[src/rtl/y86_mem_arbiter.sv]
// Two-port (fetch / data) arbiter that turns 64-bit little-endian accesses
// into eight byte cycles on a single-ported byte RAM, with span range checking.
//
// state  | meaning
// IDLE   | arbitrate; grant pulses combinationally, request fields latched
// ACCESS | one byte per cycle, cnt 0..7
// WAIT   | reads only: collect the last byte from the RAM's 1-cycle latency
// DONE   | done/err pulse to the granted port
module y86_mem_arbiter #(
  parameter int MEM_SIZE = 1024,
  parameter int ADDR_W   = 10
) (
  input  logic              clk,
  input  logic              rst,
  input  logic              if_req,
  input  logic [63:0]       if_addr,
  output logic              if_gnt,
  output logic              if_done,
  output logic [63:0]       if_rdata,
  output logic              if_err,
  input  logic              dm_req,
  input  logic              dm_we,
  input  logic [63:0]       dm_addr,
  input  logic [63:0]       dm_wdata,
  output logic              dm_gnt,
  output logic              dm_done,
  output logic [63:0]       dm_rdata,
  output logic              dm_err,
  output logic              mem_en,
  output logic              mem_we,
  output logic [ADDR_W-1:0] mem_addr,
  output logic [7:0]        mem_wdata,
  input  logic [7:0]        mem_rdata,
  output logic              busy
);

  typedef enum logic [1:0] {IDLE, ACCESS, WAIT, DONE} state_t;

  localparam logic [63:0] LAST_BASE = 64'(MEM_SIZE - 8);

  state_t            state;
  logic [2:0]        cnt;
  logic [2:0]        cntPrev;
  logic [ADDR_W-1:0] base;
  logic              we;
  logic [63:0]       wdata;
  logic              owner;      // 0 = fetch, 1 = data
  logic              err;
  logic              lastGrant;  // 0 = fetch, 1 = data
  logic [63:0]       ifRdataQ;
  logic [63:0]       dmRdataQ;
  logic              pickIf;
  logic              pickDm;
  logic [63:0]       selAddr;
  logic              selErr;
  logic              active;

  assign active  = !rst;
  assign cntPrev = cnt - 3'd1;

  always_comb begin
    pickIf = 1'b0;
    pickDm = 1'b0;
    if (active && state == IDLE) begin
      if (if_req && dm_req) begin
        pickIf = lastGrant;
        pickDm = !lastGrant;
      end else begin
        pickIf = if_req;
        pickDm = dm_req;
      end
    end
  end

  // Full 64-bit compare so a base near 2**64 cannot wrap its span into range.
  assign selAddr = pickDm ? dm_addr : if_addr;
  assign selErr  = selAddr > LAST_BASE;

  always_ff @(posedge clk) begin
    if (rst) begin
      state     <= IDLE;
      cnt       <= 3'd0;
      base      <= '0;
      we        <= 1'b0;
      wdata     <= 64'd0;
      owner     <= 1'b0;
      err       <= 1'b0;
      lastGrant <= 1'b1;
      ifRdataQ  <= 64'd0;
      dmRdataQ  <= 64'd0;
    end else begin
      case (state)
        IDLE: begin
          if (pickIf || pickDm) begin
            owner     <= pickDm;
            lastGrant <= pickDm;
            we        <= pickDm && dm_we;
            wdata     <= pickDm ? dm_wdata : 64'd0;
            base      <= selAddr[ADDR_W-1:0];
            err       <= selErr;
            cnt       <= 3'd0;
            if (pickDm) dmRdataQ <= 64'd0;
            else        ifRdataQ <= 64'd0;
            state     <= selErr ? DONE : ACCESS;
          end
        end
        ACCESS: begin
          if (!we && cnt != 3'd0) begin
            if (owner) dmRdataQ[{cntPrev, 3'b000} +: 8] <= mem_rdata;
            else       ifRdataQ[{cntPrev, 3'b000} +: 8] <= mem_rdata;
          end
          cnt <= cnt + 3'd1;
          if (cnt == 3'd7) state <= we ? DONE : WAIT;
        end
        WAIT: begin
          if (owner) dmRdataQ[63:56] <= mem_rdata;
          else       ifRdataQ[63:56] <= mem_rdata;
          state <= DONE;
        end
        DONE: state <= IDLE;
        default: state <= IDLE;
      endcase
    end
  end

  // Outputs are forced low during a reset cycle so an aborted write stops at once.
  assign if_gnt    = pickIf;
  assign dm_gnt    = pickDm;
  assign if_done   = active && state == DONE && !owner;
  assign dm_done   = active && state == DONE && owner;
  assign if_err    = if_done && err;
  assign dm_err    = dm_done && err;
  assign if_rdata  = active ? ifRdataQ : 64'd0;
  assign dm_rdata  = active ? dmRdataQ : 64'd0;
  assign mem_en    = active && state == ACCESS;
  assign mem_we    = mem_en && we;
  assign mem_addr  = mem_en ? base + ADDR_W'(cnt) : '0;
  assign mem_wdata = mem_we ? wdata[{cnt, 3'b000} +: 8] : 8'd0;
  assign busy      = active && state != IDLE;

endmodule

[config.mk]
export PLATFORM = asap7
export DESIGN_NAME = y86_mem_arbiter
export DESIGN_NICKNAME = d
export VERILOG_FILES = /design/src/rtl/y86_mem_arbiter.sv
export SDC_FILE = /design/constraint.sdc
export NUM_CORES = 1
export LEC_CHECK = 0
export ABC_CLOCK_PERIOD_IN_PS = 970
export BUFFER_PORTS_ARGS = -buffer_cell BUFx2_ASAP7_75t_R
export CAP_MARGIN = 20
export CORE_AREA = 3 3 20.1 20.3
export CORNER = TC
export DETAILED_ROUTE_END_ITERATION = 8
export DIE_AREA = 0 0 23.1 23.3
export GPL_TIMING_DRIVEN = 0
export PLACE_DENSITY = 0.81
export SLEW_MARGIN = 20
export SYNTH_ARGS = -nofsm -noshare
export SYNTH_HDL_FRONTEND = slang
export SYNTH_SLANG_ARGS = --single-unit
[constraint.sdc]
# times in ps, capacitances in fF
create_clock -name clk -period 970 [get_ports clk]
set_input_delay 291 -clock clk [delete_from_list [all_inputs] [get_ports clk]]
set_output_delay 291 -clock clk [all_outputs]
set_load 5 [all_outputs]
-- Word-level counts from Yosys, hierarchy flattened
Index checks and enable logic that the tools add are counted.
- flip-flop bits (word level): 211
- input port bits: 205
- output and inout bits: 155
- word-level logic and storage cells: 95
- $add $sub $neg: 4
- magnitude comparators: 1
- eq/ne operators: 13
- shifts and indexed selects: 3
- muxes and demuxes: 33
- reduce and logical (&&, ||, !) cells: 29
- operators with widths (operator ; count):
    64-bit two-way mux ; 12
    56-bit one-hot mux with 2 select lines ; 2
    64-bit bitwise mux ; 2
    64-bit by 10-bit > comparator with 1-bit output, second input constant ; 1
    8-bit by 8-bit variable shift with 64-bit output, first input constant ; 1
    64-bit by 7-bit variable part select with 8-bit output ; 1
    8-bit by 8-bit variable part select with 64-bit output ; 1
    8-bit one-hot mux with 3 select lines ; 2
    8-bit two-way mux ; 3
    2-bit inequality test, second input constant ; 8
    1-bit logical AND ; 12
    6-bit AND reduction ; 2
    10-bit by 3-bit adder with 10-bit output ; 1
    10-bit two-way mux ; 1
    5-bit AND reduction ; 2
    6-bit negator with 8-bit output ; 1
    2-bit one-hot mux with 4 select lines ; 1
    2-bit two-way mux ; 3
    3-bit one-hot mux with 2 select lines ; 1
    2-bit AND reduction ; 3
    3-bit nonzero test ; 2
    1-bit two-way mux ; 5
    2-bit == test, second input constant ; 2
    1-bit zero test ; 4
    other kinds (9) ; 10

-- Depth between registers and ports, before layout
Gate-level depths: netlist of the first run.
- word-level depth: 8
- depth in mapped cells: 12
- gate-level depth less buffers: 10

-- Least setup slack after synthesis of the first run
Ideal clock, no wire load.
- path kind: input port to output port
- start point: input rst
- end point: output mem_addr[4]
- arrival time: 497.9 ps
- data required time: 679.0 ps
- path slack: 181.1 ps
- stages: 6
- path buffers: 3
- cells stage by stage: BUFx2 -> OR3x1 -> INVx1 -> BUFx2 -> BUFx2 -> AND3x1
- word-level cells in the longest chain between the ends: 3
- ends and longest elaborated chain (item ; line ; source):
    from (decl) ; 14 ; input logic rst,
    1-bit zero test ; 58 ; assign active = !rst;
    1-bit logical AND ; 135 ; assign mem_en = active && state == ACCESS;
    net mem_en ; 29 ; output logic mem_en,
    10-bit two-way mux ; 137 ; assign mem_addr = mem_en ? base + ADDR_W'(cnt) : '0;
    to (decl) ; 31 ; output logic [ADDR_W-1:0] mem_addr,
The timed path passes the listed nets, and every way through them passes these cells.

-- Worst setup path in the final report of the first run
- start point: register cnt[0]
- end point: output mem_addr[9]
- word-level cells in the longest chain between the ends: 2
- ends and longest elaborated chain (item ; line ; source):
    from (decl) ; 42 ; logic [2:0] cnt;
    from (signal assigned) ; 112 ; cnt <= cnt + 3'd1;
    10-bit by 3-bit adder with 10-bit output ; 137 ;
    10-bit two-way mux ; 137 ;
Every way passes these cells.

==> flow_metrics.env, run 1 <==
export IMPL_synthDistinctLibCells=35
export IMPL_design_die_area_um2=538
export IMPL_vias=13200
export IMPL_antennaDiodeCount=0
export IMPL_synth_nets=1299
export IMPL_ys_seq_area_share_pct=42.9
export IMPL_place_inst=1575
export IMPL_rows=63
export IMPL_grt_use_total_pct=11.0
export IMPL_criticalPathCategory="reg -> out"
export IMPL_seqCellArea_um2=61.5
export IMPL_layout_common_cells="458 x BUFx2, 211 x DFFHQNx1, 178 x AO32x1"
export IMPL_path_clk_slew_ps=16
export IMPL_drv_cap=0
export IMPL_drt_iter0_markers=399
export IMPL_grt_pass1_vias=11800
export IMPL_worst_r2r_startpoint="state[0]"
export IMPL_cts_root_buf="BUFx4"
export IMPL_ctsResizeCount=0
export IMPL_synth_top_area_cell="DFFHQNx1"
export IMPL_ioPinCount=360
export IMPL_syn_area_um2=143
export IMPL_routed_wl_um=5200
export IMPL_required_ps=679
export IMPL_cts_path_max_buffers=3
export IMPL_core_area_um2=290
export IMPL_nFillCells=1572
export IMPL_drtPass1Iterations=4
export IMPL_total_power_uw=744
export IMPL_critPathLaunch="cnt[0]"
export IMPL_htreeDepth=1
export IMPL_clock_latency_ps=100
export IMPL_crit_end="mem_addr[9]"
export IMPL_slew_viol_final=0
export IMPL_endpoint_kind="primary output"
export IMPL_start_util_pct=49.4
export IMPL_dpl_hpwl_um=4220
export IMPL_place_ws_ps=150
export IMPL_leakagePower_uw=0.168
export IMPL_mostFrequentLayoutCell="BUFx2"
export IMPL_synthCells=1092
export IMPL_power_density_mw_per_mm2=4150
export IMPL_gp_congestion=0.686
export IMPL_grt_ovfl_total=0
export IMPL_cts_hold_buf=0
export IMPL_die_h_um=23.3
export IMPL_fin_skew_ps=7.14
export IMPL_area_growth_pct=25.0
export IMPL_final_hold_violation_count=0
export IMPL_status="finished, final reports clean"
export IMPL_hold_slack_ps=70.2
export IMPL_clock_sinks=211
export IMPL_hold_path_class="reg -> reg"
export IMPL_final_cells=1620
export IMPL_portBuffers=357
export IMPL_cp_start_kind="flip-flop"
export IMPL_cts_buffers_inserted=25
export IMPL_cts_tree="done"
export IMPL_synth_top_area_share_pct=42.9
export IMPL_ff2ff_path_depth=7
export IMPL_routedWlPerCell_um=3.21
export IMPL_rsz0062_at_grt="no"
export IMPL_ys_ff_latch=211
export IMPL_crit_arrival_ps=566
export IMPL_cp_max_fo=10
export IMPL_grt_pass1_wl_um=7270
export IMPL_drc=0
export IMPL_grt_max_degree=14
export IMPL_yosys_warnings=1
export IMPL_viasPerCell=8.12
export IMPL_rrSetupSlack_ps=620
export IMPL_fmax_ghz=1.17
export IMPL_fin_tns_setup_ps=0
export IMPL_timing_final_crit_share_pct=88.4
export IMPL_vdd_drop_max_mv=1.34
export IMPL_final_setup_worst_slack_ps=113
export IMPL_setup_viol=0
export IMPL_drive_gt1_share_pct=42.8
export IMPL_finalNetCount=1683
export IMPL_die_w_um=23.1
export IMPL_max_slew_worst_pin_slew_ps=119
export IMPL_syn_area_per_cell_um2=0.131
export IMPL_drtAntennaViolNets=0
export IMPL_maxSlewHeadroom_pct=62.9
export IMPL_synth_area_leaders="DFFHQNx1 43%, AO32x1 14%, NOR2x1 8.9%"
export IMPL_finalCriticalPeriod_ps=857
export IMPL_worst_r2r_endpoint="ifRdataQ[13]"
export IMPL_cts_setup_buffers=0
export IMPL_multi_input_area_um2=70.8
-- Yosys cell counts (all sizes together) --
cell type  instances
NAND3              1
DFFHQN           211
NAND2             47
AOI211             1
AO22               1
OR3               24
XOR2               3
OAI22             11
AND4              18
OR2                5
FA                 2
OA33               1
OA211             30
AOI21              4
AO21              34
OAI21             11
OR4               23
NOR3               1
AO32             178
AND2              85
BUF               98
AOI221             1
AND5               4
OA21              11
OA22               1
AND3              46
INV               82
OR5               12
NOR2             146
-- registers in the layout, indices dropped and copies added, names as in the netlist --
register	count
cnt	3
err	1
we	1
ifRdataQ	64
lastGrant	1
wdata	64
owner	1
base	10
state	2
dmRdataQ	64
-- through the flow --
step	utilization (%)	area, um^2
finish	61.8	179
global route	61.8	179
CTS	61.8	179
detailed placement	59.7	173
global placement	59.7	173
floorplan	-	143
-- cell type report --
cell class                 instances  share of cell area (%)
buffer                            98                    4.17
clock buffer                      43                    3.29
clock inverter                     2                   0.106
inverter                          82                    2.01
multi-input combinational        701                    39.5
sequential                       211                    34.3
tap                              126                    2.05
timing repair buffer             357                    14.5
-- routing by layer --
| metal | vias to the layer above | wire (um) | part of all wire (%) | track usage [%] |
|---|---|---|---|---|
| M1 | 4767 | - | - | - |
| M2 | 6801 | 1580 | 30 | 21.9 |
| M3 | 1283 | 2140 | 41 | 19.4 |
| M4 | 298 | 926 | 18 | 6.83 |
| M5 | 4 | 550 | 11 | 6.10 |
| M6 | 0 | 0 | 0 | 0 |
| M7 | - | 0 | 0 | 0 |
-- power by group --
group	internal, uW	switching [uW]
logic	91.2	155
registers	286	10.5
clock network	110	91.6
total	487	257
-- critical path, cell delays in order (launching register included) --
cell and delay (ps):
DFFHQNx1 66, BUFx2 42, BUFx2 41, NOR2x1 21
FAx1 20, INVx1 18, FAx1 32, OR3x1 46
OR2x2 32, OR3x1 38, OR2x2 29, XOR2x2 33
AND2x2 19, BUFx2 27
-- worst min-delay path by stage --
stage	slack, ps	to	cells past startpoint	from
detailed placement	70	dmRdataQ[8]	2	dmRdataQ[8]
finish	70	ifRdataQ[30]	2	ifRdataQ[30]
floorplan	67	state[0]	2	we
global route	71	ifRdataQ[60]	2	ifRdataQ[60]
global placement	70	ifRdataQ[37]	2	ifRdataQ[37]
CTS	70	dmRdataQ[1]	2	dmRdataQ[1]
-- logic make-up after synthesis --
group / count (synthesis) / share of synthesized area, %
xor gates and xnor gates: 3 / 0.335
AOI/OAI and AO/OA: 284 / 22.7
DFF: 211 / 42.9
buffers and inverters: 180 / 7.72
and+or+nand+nor: 412 / 26.1
adders and majority gates: 2 / 0.285
(Power assumes the default switching activity.)
==> inputs of run 2 (changes only) <==
- ABC_CLOCK_PERIOD_IN_PS: 970 -> default
- PLACE_DENSITY: 0.81 -> 0.86
- TNS_END_PERCENT: default -> 20
==> flow_metrics.env, run 2 (synthesis results as in run 1) <==
export IMPL_hp_start="ifRdataQ[22]"
export IMPL_status="finished, final reports clean"
export IMPL_fin_area_um2=180
export IMPL_routed_wl_um=5150
export IMPL_drtAntennaViolNets=0
export IMPL_drt_iter0_markers=369
export IMPL_slowest_delay_ps=65
export IMPL_grt_use_total_pct=10.8
export IMPL_criticalPathCategory="reg -> out"
export IMPL_dpl_hpwl_um=4210
export IMPL_required_ps=679
export IMPL_worst_path_buf_inv=4
export IMPL_vias=13200
export IMPL_design_die_area_um2=538
export IMPL_path_clk_slew_ps=16
export IMPL_vdd_drop_max_mv=1.38
export IMPL_endpoint_kind="primary output"
export IMPL_total_power_uw=758
export IMPL_cp_cell_sequence="BUFx2, BUFx2, NOR2x1, FAx1, INVx1, FAx1, OR3x1, OR2x2, OR3x1, OR2x2, XOR2x2, AND2x2, BUFx2"
export IMPL_place_inst=1575
export IMPL_gp_congestion=0.683
export IMPL_drive_gt1_share_pct=42.8
export IMPL_slew_viol_final=0
export IMPL_mostFrequentLayoutCell="BUFx2"
export IMPL_slowest_stage="DFFHQNx1"
export IMPL_htreeDepth=1
export IMPL_rrSetupSlack_ps=627
export IMPL_clock_sinks=211
export IMPL_whs_path_depth=2
export IMPL_timing_final_crit_share_pct=88.3
export IMPL_cp_start_kind="flip-flop"
export IMPL_path_common_cell="BUFx2"
export IMPL_leakagePower_uw=0.169
export IMPL_cts_path_max_buffers=3
export IMPL_cts_root_buf="BUFx4"
export IMPL_setup_viol=0
export IMPL_fin_skew_ps=4.37
export IMPL_clock_latency_ps=98
export IMPL_layout_common_cells="455 x BUFx2, 211 x DFFHQNx1, 178 x AO32x1"
export IMPL_cts_tree="done"
export IMPL_viasPerCell=8.16
export IMPL_power_density_mw_per_mm2=4220
export IMPL_drtPass1Iterations=5
export IMPL_final_hold_violation_count=0
export IMPL_start_util_pct=49.4
export IMPL_cts_setup_buffers=0
export IMPL_rsz0062_at_grt="no"
export IMPL_fmax_ghz=1.17
export IMPL_grt_ovfl_total=0
export IMPL_grt_pass1_wl_um=7180
export IMPL_ff2ff_path_depth=7
export IMPL_fin_tns_setup_ps=0
export IMPL_max_slew_worst_pin_slew_ps=115
export IMPL_critPathTopFamily="simple AND/OR/NAND/NOR gates"
export IMPL_place_area_um2=173
export IMPL_portBuffers=357
export IMPL_grt_max_degree=14
export IMPL_crit_arrival_ps=566
export IMPL_worst_r2r_endpoint="ifRdataQ[11]"
export IMPL_die_w_um=23.1
export IMPL_area_growth_pct=25.3
export IMPL_die_h_um=23.3
export IMPL_finalCriticalPeriod_ps=857
export IMPL_grt_pass1_vias=11700
export IMPL_drv_cap=0
export IMPL_maxSlewHeadroom_pct=64.0
export IMPL_cts_buffers_inserted=26
export IMPL_routedWlPerCell_um=3.18
export IMPL_finalNetCount=1684
export IMPL_ioPinCount=360
export IMPL_hold_path_class="reg -> reg"
export IMPL_final_cells=1620
export IMPL_core_area_um2=290
export IMPL_antennaDiodeCount=0
export IMPL_ctsResizeCount=0
export IMPL_hold_end="ifRdataQ[22]"
export IMPL_cp_max_fo=10
export IMPL_worst_r2r_startpoint="state[0]"
export IMPL_rows=63
export IMPL_top_regs="dmRdataQ (64), ifRdataQ (64), wdata (64)"
export IMPL_cts_hold_buf=0
export IMPL_drc=0
[run 2: area by class of cell]
type	count	area, um^2
plain buffers	98	7.48
clock buffers	44	6.53
clock inverters	1	0.0729
fillers	1494	111
inverters	82	3.60
multi-input cells	701	70.8
flip-flops and latches	211	61.5
well taps	126	3.67
repair buffers	357	26.0
[run 2: where the power goes]
| part | total [uW] | switching [uW] | leakage (uW) | internal [uW] |
|---|---|---|---|---|
| Combinational | 246 | 155 | 0.114 | 91.2 |
| Clock | 215 | 91.6 | 0.00865 | 124 |
| Sequential | 296 | 10.5 | 0.0463 | 286 |
| Total | 758 | 257 | 0.169 | 501 |
[run 2: per-layer routing]
metal,routed length [um],global-route usage [%],share of wire [%]
M2,1470,21.1,29
M3,2070,18.8,40
M4,1080,7.81,21
M5,533,5.85,10
M6,0,0,0
M7,0,0,0
[run 2: stage by stage]
stage | hold slack [ps] | util (%) | worst slack, ps
4_1_cts | 70.4 | 61.9 | 115
3_5_place_dp | 70.3 | 59.7 | 152
5_1_grt | 71.8 | 61.9 | 93.1
6_report | 70.4 | 61.9 | 113
2_1_floorplan | 67.1 | - | 181
3_3_place_gp | 69.8 | 59.7 | 152
[run 2: worst max-delay path by stage]
stage / start / to / slack [ps] / depth (start not counted)
floorplan: rst / mem_addr[4] / 181 / 6
global placement: rst / mem_addr[6] / 152 / 7
detailed placement: rst / mem_addr[6] / 152 / 7
CTS: cnt[0] / mem_addr[9] / 115 / 13
global route: cnt[0] / mem_addr[9] / 93 / 13
finish: cnt[0] / mem_addr[9] / 113 / 13
[run 2: worst reg2reg max path: stages (launching register included)]
cell,delay (ps)
DFFHQNx1,66
INVx1,32
OA211x2,47
AOI221x1,55
AND2x4,42
BUFx6f,24
OAI21x1,30
AO32x1,41
==> inputs of run 3 (changes only) <==
- CORE_AREA: 3 3 20.1 20.3 -> 3 3 20.6 20.8
- DIE_AREA: 0 0 23.1 23.3 -> 0 0 23.6 23.8
- GPL_ROUTABILITY_DRIVEN: default -> 0
- PLACE_DENSITY: 0.86 -> 0.85
- clock period: 970 -> 750 ps (I/O delays scaled with it)
==> flow_metrics.env, run 3 (synthesis results as in run 1) <==
export IMPL_endpoint_kind="primary output"
export IMPL_die_h_um=23.8
export IMPL_drc=0
export IMPL_portBuffers=357
export IMPL_layout_common_cells="452 x BUFx2, 211 x DFFHQNx1, 178 x AO32x1"
export IMPL_viasPerCell=8.12
export IMPL_grt_pass1_wl_um=7250
export IMPL_status="finished, final reports clean"
export IMPL_grt_use_total_pct=10.4
export IMPL_fin_tns_setup_ps=0
export IMPL_path_clk_slew_ps=16
export IMPL_grt_max_degree=20
export IMPL_hold_slack_ps=70.3
export IMPL_total_power_uw=972
export IMPL_drive_gt1_share_pct=42.8
export IMPL_cts_buffers_inserted=25
export IMPL_routed_wl_um=5210
export IMPL_place_ws_ps=59.5
export IMPL_timing_final_crit_share_pct=97.2
export IMPL_start_util_pct=46.6
export IMPL_drtPass1Iterations=4
export IMPL_wl_m2_um=1530
export IMPL_cp_max_fo=19
export IMPL_cts_tree="done"
export IMPL_top_regs="dmRdataQ (64), ifRdataQ (64), wdata (64)"
export IMPL_routedWlPerCell_um=3.21
export IMPL_hold_path_class="reg -> reg"
export IMPL_die_w_um=23.6
export IMPL_power_density_mw_per_mm2=5410
export IMPL_wl_m3_um=2100
export IMPL_cts_path_max_buffers=3
export IMPL_cts_root_buf="BUFx4"
export IMPL_criticalPathCategory="reg -> out"
export IMPL_core_area_um2=308
export IMPL_mostFrequentLayoutCell="BUFx2"
export IMPL_vdd_drop_max_mv=1.70
export IMPL_clock_sinks=211
export IMPL_clock_latency_ps=100
export IMPL_leakagePower_uw=0.169
export IMPL_grt_pass1_vias=11700
export IMPL_drt_iter0_markers=463
export IMPL_fmax_ghz=1.37
export IMPL_nFillCells=1508
export IMPL_seqCellArea_um2=61.5
export IMPL_cp_start_kind="flip-flop"
export IMPL_drv_cap=0
export IMPL_antennaDiodeCount=0
export IMPL_final_hold_violation_count=0
export IMPL_required_ps=525
export IMPL_max_slew_worst_pin_slew_ps=119
export IMPL_ioPinCount=360
export IMPL_dr_wl_m4_um=1040
export IMPL_rows=65
export IMPL_final_setup_worst_slack_ps=20.7
export IMPL_design_die_area_um2=562
export IMPL_drtAntennaViolNets=0
export IMPL_crit_arrival_ps=504
export IMPL_grt_ovfl_total=0
export IMPL_maxSlewHeadroom_pct=62.9
export IMPL_finalCriticalPeriod_ps=729
export IMPL_rsz0062_at_grt="no"
export IMPL_htreeDepth=1
export IMPL_multi_input_area_um2=70.8
export IMPL_cts_hold_buf=0
export IMPL_fin_skew_ps=8.34
export IMPL_vias=13200
export IMPL_dpl_hpwl_um=4260
export IMPL_area_growth_pct=25.3
export IMPL_slew_viol_final=0
export IMPL_finalNetCount=1685
export IMPL_setup_viol=0
run 3: layout make-up:
| cell class | count | share of cell area (%) |
|---|---|---|
| multi-input combinational | 701 | 39.4 |
| sequential | 211 | 34.2 |
| timing repair buffer | 360 | 14.6 |
| buffer | 97 | 4.14 |
| clock buffer | 42 | 3.41 |
| tap | 130 | 2.11 |
| inverter | 82 | 2.01 |
| clock inverter | 1 | 0.0649 |
run 3: report_power, final:
part           internal, uW  total, uW  leakage [uW]  switching (uW)
logic                   119        320         0.115             201
clock network           150        270       0.00819             120
registers               369        383        0.0463            13.1
total                   639        972         0.169             334
run 3: path summary, 6_finish.rpt:
path	startpoint	to	slack, ps	depth (start not counted)
max	cnt[0]	mem_addr[9]	21	12
min reg2reg	ifRdataQ[25]	ifRdataQ[25]	70	2
max reg2reg	state[0]	ifRdataQ[8]	400	7
min	ifRdataQ[25]	ifRdataQ[25]	70	2
run 3: layer usage:
layer	GRT usage (%)	share of wire, %
M3	18.3	40
M6	0	0
M5	5.50	10
M4	7.21	20
M2	20.7	29
M7	0	0
run 3: what timing repair did:
item | CTS | global route
pin swaps | 1 | 1
resized for setup | 1 | 3
setup buffers | 2 | 1
endpoints found under the setup margin | 2 | 1
run 3: metrics by stage:
| step | utilization [%] | std cells | cell area [um^2] |
|---|---|---|---|
| 3_3_place_gp | 56.3 | 1579 | 173 |
| 4_1_cts | 58.3 | 1623 | 180 |
| 6_report | 58.4 | 1624 | 180 |
| 2_1_floorplan | - | 1092 | 143 |
| 3_5_place_dp | 56.3 | 1579 | 173 |
| 5_1_grt | 58.4 | 1624 | 180 |
run 3: worst max-delay path: stages, from the launching register on:
cell	delay, ps
DFFHQNx1	55
BUFx5	38
NOR2x1	20
FAx1	20
INVx1	20
FAx1	29
OR3x1	42
OR2x2	30
OR3x1	38
OR2x2	29
XOR2x2	33
AND2x2	19
BUFx2	27
